File: src/rtl/writeback.sv
// Final stage: commits regfile writes (1-cycle latency), counts retirements/branches, never stalls exec.
// On exception: flush for FLUSH_CYCLES then redirect to TRAP_VECTOR; WB_HALT_ON_TRAP_EN halts instead.
module writeback #(
   parameter int              XLEN         = 32,
   parameter int              ALEN         = 32,
   parameter logic [ALEN-1:0] TRAP_VECTOR  = 'h100,
   parameter int              FLUSH_CYCLES = 3,
   parameter int              CNT_W        = 64
) (
   input  logic             clk,
   input  logic             rst,
   input  logic             prev_stalled,
   input  logic             exec_exception,
   input  logic             exec_is_branch,
   input  logic             exec_is_reg_write,
   input  logic [4:0]       exec_reg_write_sel,
   input  logic [XLEN-1:0]  exec_result,
   input  logic [ALEN-1:0]  exec_branch_target,
   input  logic [ALEN-1:0]  exec_instruction_next_addr,
   output logic             reg_write_en,
   output logic [4:0]       reg_write_sel,
   output logic [XLEN-1:0]  reg_write_data,
   output logic             flush,
   output logic             redirect_valid,
   output logic [ALEN-1:0]  redirect_addr,
   output logic [ALEN-1:0]  trap_next_addr,
   output logic             halted,
   output logic [CNT_W-1:0] retired_count,
   output logic [CNT_W-1:0] branch_count
);

   typedef enum logic [1:0] {
      RUN,
      TRAP_FLUSH,
      TRAP_REDIRECT
`ifdef WB_HALT_ON_TRAP_EN
      , HALT
`endif
   } state_t;

   state_t     state, state_next;
   logic [3:0] flush_cnt, flush_cnt_next;
   logic       accept, commit, do_write;
   logic       unused_target;

   // The branch target is informational only; the branch itself is what gets counted.
   assign unused_target = ^exec_branch_target;

   assign accept   = !prev_stalled && (state == RUN);
   assign commit   = accept && !exec_exception;
   assign do_write = commit && exec_is_reg_write && (exec_reg_write_sel != 5'd0);

   always_comb begin
      state_next     = state;
      flush_cnt_next = flush_cnt;
      flush          = 1'b0;
      redirect_valid = 1'b0;
      redirect_addr  = '0;
`ifdef WB_HALT_ON_TRAP_EN
      halted         = 1'b0;
`endif
      case (state)
         RUN: begin
            if (accept && exec_exception) begin
               state_next     = TRAP_FLUSH;
               flush_cnt_next = 4'(FLUSH_CYCLES);
            end
         end
         TRAP_FLUSH: begin
            flush          = 1'b1;
            flush_cnt_next = flush_cnt - 4'd1;
            if (flush_cnt == 4'd1) begin
`ifdef WB_HALT_ON_TRAP_EN
               state_next = HALT;
`else
               state_next = TRAP_REDIRECT;
`endif
            end
         end
         TRAP_REDIRECT: begin
            redirect_valid = 1'b1;
            redirect_addr  = TRAP_VECTOR;
            state_next     = RUN;
         end
`ifdef WB_HALT_ON_TRAP_EN
         HALT: begin
            flush  = 1'b1;
            halted = 1'b1;
         end
`endif
         default: state_next = RUN;
      endcase
   end

`ifndef WB_HALT_ON_TRAP_EN
   assign halted = 1'b0;
`endif

   always_ff @(posedge clk or negedge rst) begin
      if (!rst) begin
         state          <= RUN;
         flush_cnt      <= 4'd0;
         trap_next_addr <= '0;
         reg_write_en   <= 1'b0;
         reg_write_sel  <= 5'd0;
         reg_write_data <= '0;
         retired_count  <= '0;
         branch_count   <= '0;
      end else begin
         state          <= state_next;
         flush_cnt      <= flush_cnt_next;
         reg_write_en   <= do_write;
         reg_write_sel  <= do_write ? exec_reg_write_sel : 5'd0;
         reg_write_data <= do_write ? exec_result : '0;
         if (accept && exec_exception)
            trap_next_addr <= exec_instruction_next_addr;
         if (commit) begin
            retired_count <= retired_count + CNT_W'(1);
            if (exec_is_branch)
               branch_count <= branch_count + CNT_W'(1);
         end
      end
   end

endmodule

File: config.mk
export PLATFORM = ihp-sg13g2
export DESIGN_NAME = writeback
export DESIGN_NICKNAME = d
export VERILOG_FILES = /design/src/rtl/writeback.sv
export SDC_FILE = /design/constraint.sdc
export NUM_CORES = 1
export LEC_CHECK = 0
export BUFFER_PORTS_ARGS = -buffer_cell sg13g2_buf_2
export CAP_MARGIN = 20
export CORE_MARGIN = 22
export CORE_UTILIZATION = 54
export CTS_CLUSTER_DIAMETER = 100
export DETAILED_ROUTE_END_ITERATION = 8
export HOLD_SLACK_MARGIN = 0.12
export PLACE_DENSITY = 0.9
export SLEW_MARGIN = 5
export SYNTH_ARGS = -nofsm -noshare
export SYNTH_HDL_FRONTEND = slang
export SYNTH_SLANG_ARGS = --single-unit
File: constraint.sdc
create_clock -name clk -period 3.75 [get_ports clk]
set_input_delay 0.375 -clock clk [delete_from_list [all_inputs] [get_ports clk]]
set_output_delay 0.375 -clock clk [all_outputs]
set_load 0.05 [all_outputs]
# ---- Word level (Yosys, flattened, before mapping)
# Index checks and enable logic that the tools add are counted.
dict set report op_classes {
  add_sub_neg 3
  n_eq_ne 5
  n_mux 10
  n_reduce_logical 13
}
# op count
set op_table {}
lappend op_table {{64-bit by 1-bit adder with 64-bit output, second input constant} 2}
lappend op_table {{32-bit two-way mux} 1}
lappend op_table {{9-bit two-way mux} 1}
lappend op_table {{4-bit case mux with 2 select lines} 1}
lappend op_table {{2-bit AND reduction} 3}
lappend op_table {{1-bit logical AND} 5}
lappend op_table {{5-bit two-way mux} 1}
lappend op_table {{5-bit nonzero test} 1}
lappend op_table {{4-bit by 1-bit equality test with 1-bit output, second input constant} 1}
lappend op_table {{2-bit two-way mux} 2}
lappend op_table {{4-bit two-way mux} 1}
lappend op_table {{2-bit case mux with 2 select lines} 1}
lappend op_table {{4-bit by 1-bit subtractor with 4-bit output, second input constant} 1}
lappend op_table {{2-bit by 1-bit equality test with 1-bit output, second input constant} 1}
lappend op_table {{2-bit equality test, second input constant} 1}
lappend op_table {{1-bit logical NOT} 2}
lappend op_table {{2-bit logical NOT} 1}
lappend op_table {{1-bit two-way mux} 2}
lappend op_table {{2-bit by 1-bit != test with 1-bit output, second input constant} 1}
lappend op_table {{2-bit != test, second input constant} 1}
lappend op_table {{2-bit nonzero test} 1}
dict set report word_totals {
  ff_bits 204
  out_inout_bits 233
}

# ---- Depth between registers and ports, before layout
# Gate-level depths: netlist of run 1.
dict set report logic_depth {
  ltp_word 6
  ltp_mapped 7
  mapped_depth_nobuf 5
}

# ---- Least setup slack after synthesis of run 1
# No wires, ideal clock.
dict set report synth_path {
  path_kind {reg2reg}
  start {register branch_count[15]}
  end {register branch_count[44]}
  setup_ns 0.129
  arrival_ns 1.473
  required_time_ns 3.621
  slack_ns 2.147
  stages_incl_launch_ff 7
  period_less_slack_ns 1.603
  path_cell_list {dfrbpq_1 -> nand4_1 -> nor4_2 -> nand4_1 -> buf_1 -> nor4_1 -> xor2_1}
}
dict set report synth_between {
  elab_chain_cells 1
}
# element line_no
set synth_lines {}
lappend synth_lines {{start, declared} 29} ;# output logic [CNT_W-1:0] branch_count
lappend synth_lines {{start signal, assigned} 120} ;# branch_count <= branch_count + CNT_W'(1);
lappend synth_lines {{64-bit by 1-bit adder with 64-bit output} 120}
# Every way passes these cells.
# A chain may end at the register's enable or synchronous reset.

# ---- Worst setup path in the final report of run 1
dict set report layout_path {
  start {register state[0]}
  end {register retired_count[53]}
}
dict set report layout_between {
  elab_chain_cells 3
}
# element line_no
set layout_lines {}
lappend layout_lines {{start, declared} 41} ;# state_t state, state_next;
lappend layout_lines {{start signal, assigned} 110} ;# state <= state_next;
lappend layout_lines {{2-bit logical NOT} 49} ;# assign accept = !prev_stalled && (state == RUN);
lappend layout_lines {{1-bit logical AND} 49}
lappend layout_lines {{1-bit logical AND} 50} ;# assign commit = accept && !exec_exception;
lappend layout_lines {{end signal, assigned} 118} ;# retired_count <= retired_count + CNT_W'(1);
lappend layout_lines {{end, declared} 28} ;# output logic [CNT_W-1:0] retired_count,
# Every way passes these cells.

==> results of run 1 <==
[metal layers]
| metal | GRT usage, % | up-vias | routed length (um) |
|---|---|---|---|
| Metal1 | - | 3229 | - |
| Metal2 | 23.48 | 2805 | 17510 |
| Metal3 | 15.41 | 92 | 15350 |
| Metal4 | 0.1078 | 0 | 670 |
| Metal5 | 0 | - | 0 |
[critical path, cell delays in order, from the launching register on]
cell	delay, ns
dfrbpq_1	0.21
nor4_2	0.36
nand4_1	0.29
nor4_2	0.16
buf_1	0.20
buf_1	0.20
nand4_1	0.19
xnor2_1	0.13
[synth_stat cells]
master	count
a21oi_1	1
and2_1	52
and3_1	4
and4_1	13
buf_1	60
buf_2	1
buf_4	1
buf_8	1
dfrbpq_1	204
inv_1	24
mux2_1	32
nand2_1	44
nand2b_1	4
nand3_1	33
nand4_1	44
nor2_1	25
nor2b_1	2
nor3_1	26
nor4_1	17
nor4_2	4
o21ai_1	3
or2_1	1
or3_1	4
or4_1	3
tielo	1
xnor2_1	86
xor2_1	43
[sequential cells by signal, summed over array words and instances (netlist names)]
| register | cells |
|---|---|
| branch_count | 64 |
| retired_count | 64 |
| reg_write_data | 32 |
| trap_next_addr | 32 |
| reg_write_sel | 5 |
| flush_cnt | 4 |
| state | 2 |
| reg_write_en | 1 |
[power groups by stage]
stage	Clock, W	Sequential [W]	Combinational [W]
floorplan	0	0.00376	0.000254
global placement	0	0.00340	0.000914
detailed placement	0	0.00340	0.000935
CTS	0.00179	0.00339	0.000930
global route	0.00187	0.00341	0.000972
finish	0.00178	0.00339	0.000927
[per-stage QoR]
step / setup slack, ns / power (W)
6_report: 1.897 / 0.006089
5_1_grt: 1.675 / 0.006245
4_1_cts: 1.867 / 0.006111
3_5_place_dp: 1.685 / 0.004338
3_3_place_gp: 1.754 / 0.004316
2_1_floorplan: 2.147 / 0.004014
[path summary, 6_finish.rpt]
check                                      to  slack [ns]         startpoint
setup / recovery            retired_count[53]        1.90           state[0]
hold / removal             reg_write_data[25]        0.23    exec_result[25]
setup reg to reg            retired_count[53]        1.90           state[0]
hold reg to reg             retired_count[63]        0.28  retired_count[63]
max in group asynchronous  trap_next_addr[16]        2.19                rst
min in group asynchronous  reg_write_data[30]        0.33                rst
[final cells by class]
| cell class | count | area share, % |
|---|---|---|
| timing repair buffer | 322 | 14.37 |
| sequential | 204 | 50.63 |
| multi-input combinational | 441 | 26.07 |
| clock inverter | 1 | 0.05516 |
| tie | 32 | 1.177 |
| inverter | 24 | 0.6619 |
| clock buffer | 33 | 7.033 |
[kinds of logic (layout without fill, tap and decap cells)]
logic type             after synthesis  count (layout)
XOR/XNOR                           129             129
AND/OR/NAND/NOR                    276             276
flip-flops                         204             204
multiplexers                        32              32
buffers and inverters               87             380
other                                1              32
AO/OA/AOI/OAI                        4               4
==> summary.md, run 1 <==
| Metric | Value |
|---|---|
| Crit Path Max Fanout | `8` |
| Die area | `0.04615 sq mm` |
| Mux contribution to synthesized area | `3.684%` |
| Most frequent cells in the layout | `buf_2 (275), dfrbpq_1 (204), xnor2_1 (86)` |
| Critical setup path kind | `reg2reg` |
| Initial antenna violation count | `0` |
| Area contributors post-synth | `dfrbpq_1 (63%), xnor2_1 (7.9%), xor2_1 (4.0%), mux2_1 (3.7%), nand4_1 (3.0%)` |
| CTS tree | `built` |
| Core ar. | `0.02899 sq mm` |
| Top cell type's share of synthesized area | `63.41%` |
| Fin cells | `1057` |
| Diodes inserted | `0` |
| Compound-Gate Fraction of Synth Area | `0.2303%` |
| Part of the Yosys area used for sequential elements | `63.41%` |
| Largest net degree at the start of global routing | `9` |
| Clock slew at reported path FFs | `0.03 ns` |
| Placed Area | `0.01834 sq mm` |
| Power per cell area | `308.5 mW/mm^2` |
| CTS root buf | `buf_8` |
| Register Area | `0.009994 sq mm` |
| Clock skew | `0.01021 ns` |
| Synth-to-Final Area Change | `25.24%` |
| Sw Share | `22.00%` |
| Synth Register Bits | `204` |
| Min cycle time layout | `1.853 ns` |
| Final net count | `1163` |
| Hold slack | `0.2283 ns` |
| Setup crit end kind | `register` |
| Worst-margin pin slew | `0.4300 ns` |
| Cts repair resizes | `0` |
| Setup bufs post-CTS | `0` |
| Crit start category | `register` |
| Net switching power | `0.001339 W` |
| Most common cell after layout, fill and taps aside | `buf_2` |
| Routed wire per std cell | `31.73 um` |
| Routed via count | `6126` |
| Chip Height | `214.8 um` |
| Combinational family with the most area after synthesis | `simple AND/OR/NAND/NOR gates` |
| Final ANT Viol Nets | `0` |
| Placed insts | `1023` |
| Simple-gate share of the synthesized area | `16.85%` |
| Total gr overflow | `0` |
| Comb pwr share | `15.2%` |
| Synthesized cell area | `0.01576 sq mm` |
| Hold crit path type | `in2reg` |
| Final Instance Area | `0.01974 sq mm` |
| Clock buffer depth | `3` |
| Via density per instance | `5.796` |
| Max-Cap Viols | `0` |
| Total CTS buffers | `31` |
| FF-to-FF path depth | `7` |
| Syn Area/Cell | `21.50 sq um` |
| Sequential Power Share | `55.6%` |
| Vias in the first global route | `6508` |
| P_leak | `746.2 nW` |
| Drt initial violations | `265` |
| Final WL | `33540 um` |
| Multi-input logic area | `0.005146 sq mm` |
| Max-fanout violation count | `0` |
| Initial core utilization | `54.37%` |
| Worst IR Drop VDD | `5822 uV` |
| Status | `finished, final reports clean` |
| FMAX | `539.6 MHz` |
| Required @ worst endpoint | `3.93 ns` |
| Worst-Skew Late Latency | `0.30 ns` |
| Crit path DAT | `2.03 ns` |
| Syn. warnings | `1` |
| DR pass1 iterations | `4` |
| Gr usage total | `9.518%` |
| Pins over their slew limit | `0` |
| H-tree depth | `2` |
| RSZ-0062 raised after global routing | `no` |
| Hold path cells | `2` |
| # IOs | `340` |
| Fin Setup TNS | `0 ns` |
| DP Wirelength | `27180 um` |
| Synth cell types | `27` |
| First-pass GRT wire length | `49500 um` |
| Final hold vios | `0` |
| Sink Count | `204` |
| Residual DRC count | `0` |
| GPL Wtd Cong | `0.6289` |
| Die Width | `214.8 um` |
| # setup viols final | `0` |
| Slew HR | `82.85%` |
| Share of cells above drive strength 1 | `29.61%` |
| N_taps | `0` |
| Internal Power | `0.004749 W` |
| Hold_buf cts | `0` |
| Fillers | `1194` |
| Final Cycle Share | `49.42%` |
| Dominant cell type by area after synthesis | `dfrbpq_1` |
| Port Buffers | `275` |
| Clock Power Share | `29.2%` |
| Post-synthesis xor/xnor area fraction | `11.88%` |
| Final Core Density | `68.09%` |
| Cell row count | `45` |
| Mapped Cells | `733` |
Note: power is estimated with default switching activity, not from simulation.
==> inputs of run 2 (changes only) <==
- CORE_UTILIZATION: 54 -> 51
- PLACE_DENSITY: 0.9 -> 0.86
- clock period: 3.75 -> 1.9 ns (I/O delays scaled with it)
==> run 2 against run 1 <==
Compared with the run above:
- design area grew 6.7%
- power rose by 100%
- die area increased by 4.7%
- sequential power increased by 98%
- final cell count is 8.2% higher
- flip-flop and latch count unchanged
- wire length increased by 16%
- largest power group unchanged
- core utilization is 0.84 points higher
==> summary.md, run 2 (synthesized netlist as in run 1, its figures left out) <==
| Metric | Value |
|---|---|
| Origin of the critical flop-to-flop path | `branch_count[15]` |
| Drt initial violations | `302 (+14%)` |
| Sink Count | `204 (unchanged)` |
| Setup crit end kind | `register` |
| Power per cell area | `583.0 mW/mm^2 (+89%)` |
| Clock Power Share | `29.2% (about the same)` |
| Comb pwr share | `16.2% (+1.0 points)` |
| DR pass1 iterations | `5 (+1)` |
| Fillers | `1222 (+2.3%)` |
| Final ANT Viol Nets | `0 (unchanged)` |
| R2r endpoint | `branch_count[40]` |
| Total CTS buffers | `31 (unchanged)` |
| FMAX | `605.3 MHz (+12%)` |
| DP Worst Slack | `0.1748 ns (-1.510 ns)` |
| Crit start category | `register` |
| Crit path cell chain | `nand4_1 -> nor4_2 -> nand4_1 -> buf_1 -> nor3_1 -> xor2_1` |
| Die area | `0.04831 sq mm (+4.7%)` |
| Most common cell after layout, fill and taps aside | `buf_2` |
| GPL Wtd Cong | `0.6242 (-0.75%)` |
| Crit path DAT | `1.81 ns (-0.22 ns)` |
| Max-fanout violation count | `0 (unchanged)` |
| FF-to-FF path depth | `6 (-1)` |
| Final Core Density | `68.94% (+0.84 points)` |
| N_taps | `0 (unchanged)` |
| Fin Setup TNS | `0 ns (unchanged)` |
| Clock slew at reported path FFs | `0.03 ns (about the same)` |
| Worst hold start | `exec_is_branch` |
| Critical setup path kind | `reg2reg` |
| Min cycle time layout | `1.652 ns (-0.2010 ns)` |
| Hold path cells | `4 (+2)` |
| Final Instance Area | `0.02106 sq mm (+6.7%)` |
| CTS tree | `built` |
| CTS root buf | `buf_8` |
| Most frequent cells in the layout | `buf_2 (282), dfrbpq_1 (204), xnor2_1 (86)` |
| Final net count | `1249 (+7.4%)` |
| Reg2Reg Setup Slack | `0.25 ns (-1.65 ns)` |
| Clock buffer depth | `3 (unchanged)` |
| Diodes inserted | `0 (unchanged)` |
| Hold crit path type | `in2reg` |
| Net switching power | `0.002783 W (+110%)` |
| Internal Power | `0.009493 W (+100%)` |
| Initial antenna violation count | `0 (unchanged)` |
| Multi-input logic area | `0.005146 sq mm (unchanged)` |
| P_leak | `791.2 nW (+6.0%)` |
| Max-Cap Viols | `0 (unchanged)` |
| Share of cells above drive strength 1 | `28.23% (-1.4 points)` |
| Critical Path Most Common Cell | `nand4_1` |
| Register Area | `0.009994 sq mm (unchanged)` |
| Routed wire per std cell | `33.87 um (+6.7%)` |
| Pins over their slew limit | `0 (unchanged)` |
| Worst IR Drop VDD | `11470 uV (+97%)` |
| Synth-to-Final Area Change | `33.62%` |
| Final WS setup | `0.2479 ns (-1.649 ns)` |
| Sw Share | `22.67% (+0.67 points)` |
| Slowest stage delay, CP | `0.32 ns (-0.04 ns)` |
| Port Buffers | `275 (unchanged)` |
| Crit Path Max Fanout | `6 (-2)` |
| Final Cycle Share | `86.95% (+38 points)` |
| Worst-Skew Late Latency | `0.30 ns (about the same)` |
| H-tree depth | `2 (unchanged)` |
| Placed Area | `0.01849 sq mm (+0.83%)` |
| Die Width | `219.8 um (+2.3%)` |
| Via density per instance | `5.858 (+1.1%)` |
| Worst-margin pin slew | `0.3984 ns (-0.03159 ns)` |
| Total gr overflow | `0 (unchanged)` |
| Required @ worst endpoint | `2.06 ns (-1.87 ns)` |
| Initial core utilization | `51.59% (-2.8 points)` |
| RSZ-0062 raised after global routing | `no` |
| Hold Crit Endpoint | `branch_count[0]` |
| Final hold vios | `0 (unchanged)` |
| Largest net degree at the start of global routing | `9 (unchanged)` |
| Cell row count | `46 (+2.2%)` |
| Vias in the first global route | `6914 (+6.2%)` |
| Hold slack | `0.1455 ns (-0.08282 ns)` |
| Slew HR | `84.11% (+1.3 points)` |
| # setup viols final | `0 (unchanged)` |
| Crit path max-delay cell type | `nor4_2` |
| Core ar. | `0.03055 sq mm (+5.4%)` |
| Final WL | `38740 um (+16%)` |
| Clock skew | `0.007742 ns (-0.002466 ns)` |
| Routed via count | `6701 (+9.4%)` |
| Residual DRC count | `0 (unchanged)` |
| DP Wirelength | `27010 um (-0.63%)` |
| Chip Height | `219.8 um (+2.3%)` |
| # IOs | `340 (unchanged)` |
| Status | `finished, final reports clean` |
| Sequential Power Share | `54.6% (-1.0 points)` |
| First-pass GRT wire length | `56550 um (+14%)` |
| Gr usage total | `10.44% (+0.92 points)` |
| Biggest regs | `branch_count x64, retired_count x64` |
## run 2: changes by cell type in the layout (fill, tap and decap cells not counted), sizes merged
cell         before  now
buf             355  373
dlygate4sd3       0   69
## run 2: through the flow
stage	instances	total power, W
finish	1144	0.01228
global placement	1035	0.008526
global route	1144	0.01258
floorplan	764	0.007921
detailed placement	1037	0.008561
CTS	1141	0.01221
## run 2: layout make-up
cell class,count,area share (%)
Sequential cell,204,47.46
Multi-Input combinational cell,441,24.44
Timing Repair Buffer,408,19.65
Clock buffer,34,6.703
Tie cell,32,1.103
Inverter,24,0.6204
Clock inverter,1,0.02585
## run 2: metal layers
metal	track usage, %	routed length (um)	up-vias
Metal1	-	-	3404
Metal2	27.24	21360	3167
Metal3	15.57	16380	130
Metal4	0.3312	998	0
Metal5	0	0	-
## run 2: worst max-delay path by stage
stage                                    to  cells past startpoint  slack, ns             start
final                      branch_count[40]                      6       0.25  branch_count[15]
after global routing      retired_count[28]                      6       0.03          state[0]
after CTS                  branch_count[40]                      6       0.06  branch_count[15]
after detailed placement   branch_count[47]                      6       0.17  branch_count[15]
after global placement    retired_count[59]                      7       0.23      prev_stalled
after floorplan            branch_count[44]                      6       0.30  branch_count[15]
## run 2: power groups by stage
stage	sequential [W]	combinational, W	clock (W)
CTS	0.00668	0.00193	0.00360
detailed placement	0.00672	0.00184	0
finish	0.00670	0.00199	0.00359
floorplan	0.00742	0.000502	0
global placement	0.00671	0.00182	0
global route	0.00674	0.00207	0.00377
## run 2: worst max-delay path: cells and delay by family, from the launching register on
family,cells,cell delay [ns]
AND/OR/NAND/NOR,4,0.95
flip-flops,1,0.24
XOR/XNOR,1,0.18
buffers and inverters,1,0.14
## run 2: repair_timing
item,4_1_cts,5_1_grt
setup buffers,0,3
gates resized for setup,0,0
hold endpoints to repair,69,0
hold buffers,69,0
endpoints found under the setup margin,0,2
==> inputs of run 3 (changes only) <==
- PLACE_DENSITY: 0.86 -> unset
- PLACE_DENSITY_LB_ADDON: unset -> 0.12
==> run 3 against run 2 <==
Compared with the run above:
- register-to-register slack gained 0.02 ns
- sequential power is essentially flat
- clock power shrank 1%
- largest power group unchanged
- hold slack gained 0.011 ns
- design area shrank 0.15%
- non-clock buffer count is the same
==> summary.md, run 3 (synthesized netlist as in run 1, its figures left out) <==
| Metric | Value |
|---|---|
| Core ar. | `0.03055 sq mm (unchanged)` |
| Critical Path Most Common Cell | `nand4_1` |
| Die area | `0.04831 sq mm (unchanged)` |
| FMAX | `613.4 MHz (+1.3%)` |
| CTS tree | `built` |
| Slew HR | `84.90% (+0.79 points)` |
| N_taps | `0 (unchanged)` |
| RSZ-0062 raised after global routing | `no` |
| Via density per instance | `5.624 (-4.0%)` |
| Crit start category | `register` |
| GPL Wtd Cong | `0.6439 (+3.2%)` |
| Final net count | `1249 (unchanged)` |
| Die Width | `219.8 um (unchanged)` |
| Worst-margin pin slew | `0.3787 ns (-0.01973 ns)` |
| DP Wirelength | `27330 um (+1.2%)` |
| Routed via count | `6428 (-4.1%)` |
| Clock buffer depth | `3 (unchanged)` |
| Gr usage total | `9.925% (-0.51 points)` |
| Max-Cap Viols | `0 (unchanged)` |
| Internal Power | `0.009455 W (-0.39%)` |
| Final Core Density | `68.83% (-0.11 points)` |
| Critical path buffer and inverter count | `2 (+1)` |
| # IOs | `340 (unchanged)` |
| Sw Share | `22.48% (-0.19 points)` |
| Worst IR Drop VDD | `10680 uV (-6.9%)` |
| CP top delay family | `simple AND/OR/NAND/NOR gates` |
| Initial antenna violation count | `0 (unchanged)` |
| Diodes inserted | `0 (unchanged)` |
| Residual DRC count | `0 (unchanged)` |
| Min cycle time layout | `1.630 ns (-0.02182 ns)` |
| Crit path DAT | `1.79 ns (-0.02 ns)` |
| Power per cell area | `580.1 mW/mm^2 (-0.49%)` |
| CTS root buf | `buf_8` |
| Fin cells | `1143 (-0.087%)` |
| Share of cells above drive strength 1 | `28.26% (about the same)` |
| Total CTS buffers | `31 (unchanged)` |
| Final hold vios | `0 (unchanged)` |
| Port Buffers | `275 (unchanged)` |
| Cell row count | `46 (unchanged)` |
| Vias in the first global route | `6905 (-0.13%)` |
| Placed insts | `1038 (+0.096%)` |
| Clock Power Share | `29.0% (-0.2 points)` |
| DR pass1 iterations | `4 (-1)` |
| Comb pwr share | `16.1% (about the same)` |
| Chip Height | `219.8 um (unchanged)` |
| Status | `finished, final reports clean` |
| Worst-Skew Late Latency | `0.30 ns (about the same)` |
| Sequential Power Share | `54.9% (+0.3 points)` |
| Hold crit path type | `in2reg` |
| Routed wire per std cell | `31.89 um (-5.8%)` |
| Crit path max-delay cell type | `nor4_2` |
| Drt initial violations | `269 (-11%)` |
| Net switching power | `0.002742 W (-1.5%)` |
| Max-fanout violation count | `0 (unchanged)` |
| # setup viols final | `0 (unchanged)` |
| Most common cell after layout, fill and taps aside | `buf_2` |
| Synth-to-Final Area Change | `33.41%` |
| Clock skew | `0.006747 ns (-0.0009948 ns)` |
| Final Cycle Share | `85.80% (-1.1 points)` |
| Critical setup path kind | `reg2reg` |
| Cts repair resizes | `0 (unchanged)` |
| Fillers | `1291 (+5.6%)` |
| Fin Setup TNS | `0 ns (unchanged)` |
| Pins over their slew limit | `0 (unchanged)` |
| Crit path cell chain | `nand4_1 -> nor4_2 -> nand4_1 -> buf_2 -> buf_4 -> nor4_1 -> xor2_1` |
| Required @ worst endpoint | `2.06 ns (about the same)` |
| Setup crit end kind | `register` |
| P_leak | `779.0 nW (-1.5%)` |
| H-tree depth | `2 (unchanged)` |
| Initial core utilization | `51.59% (unchanged)` |
| Final WL | `36450 um (-5.9%)` |
| Biggest regs | `branch_count x64, retired_count x64` |
| Slowest stage delay, CP | `0.28 ns (-0.04 ns)` |
| Clock slew at reported path FFs | `0.03 ns (about the same)` |
| First-pass GRT wire length | `54410 um (-3.8%)` |
| Final ANT Viol Nets | `0 (unchanged)` |
| Total gr overflow | `0 (unchanged)` |
| Crit Path Max Fanout | `8 (+2)` |
| Most frequent cells in the layout | `buf_2 (283), dfrbpq_1 (204), xnor2_1 (86)` |
| Largest net degree at the start of global routing | `9 (unchanged)` |
| Sink Count | `204 (unchanged)` |
==> run 3: cell count changes in the layout (fill, tap and decap cells not counted), sizes merged <==
cell and change:
buf -1
==> run 3: metal layers <==
| metal | vias up | global-route usage (%) | wire length (um) |
|---|---|---|---|
| Metal1 | 3388 | - | - |
| Metal2 | 2943 | 24.13 | 19170 |
| Metal3 | 97 | 16.41 | 16690 |
| Metal4 | 0 | 0 | 590 |
| Metal5 | - | 0 | 0 |
==> run 3: timing repair <==
action                                 4_1_cts  5_1_grt
hold buffers                                69        0
endpoints found under the hold margin       69        0
setup buffers                                0        2
setup endpoints to repair                    0        1
==> run 3: stage by stage <==
stage	setup WS [ns]	total power (W)	hold slack (ns)	instance area, sq um
4_1_cts	0.2258	0.01217	0.1400	21010
5_1_grt	0.08185	0.01252	0.1526	21030
6_report	0.2697	0.01220	0.1568	21030
3_3_place_gp	0.2691	0.008559	0.2680	18480
2_1_floorplan	0.2974	0.007921	0.2765	15980
3_5_place_dp	0.2323	0.008575	0.2703	18480
==> run 3: path summary, 6_finish.rpt <==
check,cells after the start,slack [ns],start,endpoint
worst max-delay path,7,0.27,branch_count[15],branch_count[57]
worst min-delay path,4,0.16,exec_is_branch,branch_count[0]
worst max register to register,7,0.27,branch_count[15],branch_count[57]
worst min register to register,1,0.27,retired_count[63],retired_count[63]
max in group asynchronous,4,1.07,rst,trap_next_addr[26]
min in group asynchronous,2,0.26,rst,retired_count[29]
==> run 3: power by group through the flow <==
stage | registers, W | clock network, W | logic, W
finish | 0.00670 | 0.00354 | 0.00196
global route | 0.00673 | 0.00373 | 0.00205
CTS | 0.00668 | 0.00356 | 0.00193
detailed placement | 0.00673 | 0 | 0.00185
global placement | 0.00673 | 0 | 0.00183
floorplan | 0.00742 | 0 | 0.000502
==> run 3: final cells by class <==
cell class	instances	area [sq um]	area share (%)
sequential	204	9994	47.53
multi-input combinational	441	5146	24.47
timing repair buffer	408	4124	19.62
clock buffer	33	1388	6.602
tie	32	232.2	1.105
inverter	24	130.6	0.6213
clock inverter	1	10.89	0.05178
==> run 3: worst reg2reg max path, stage by stage (launching register included) <==
cell and delay [ns]:
dfrbpq_1 0.24, nand4_1 0.24, nor4_2 0.28, nand4_1 0.16, buf_2 0.16, buf_4 0.11
nor4_1 0.15, xor2_1 0.15
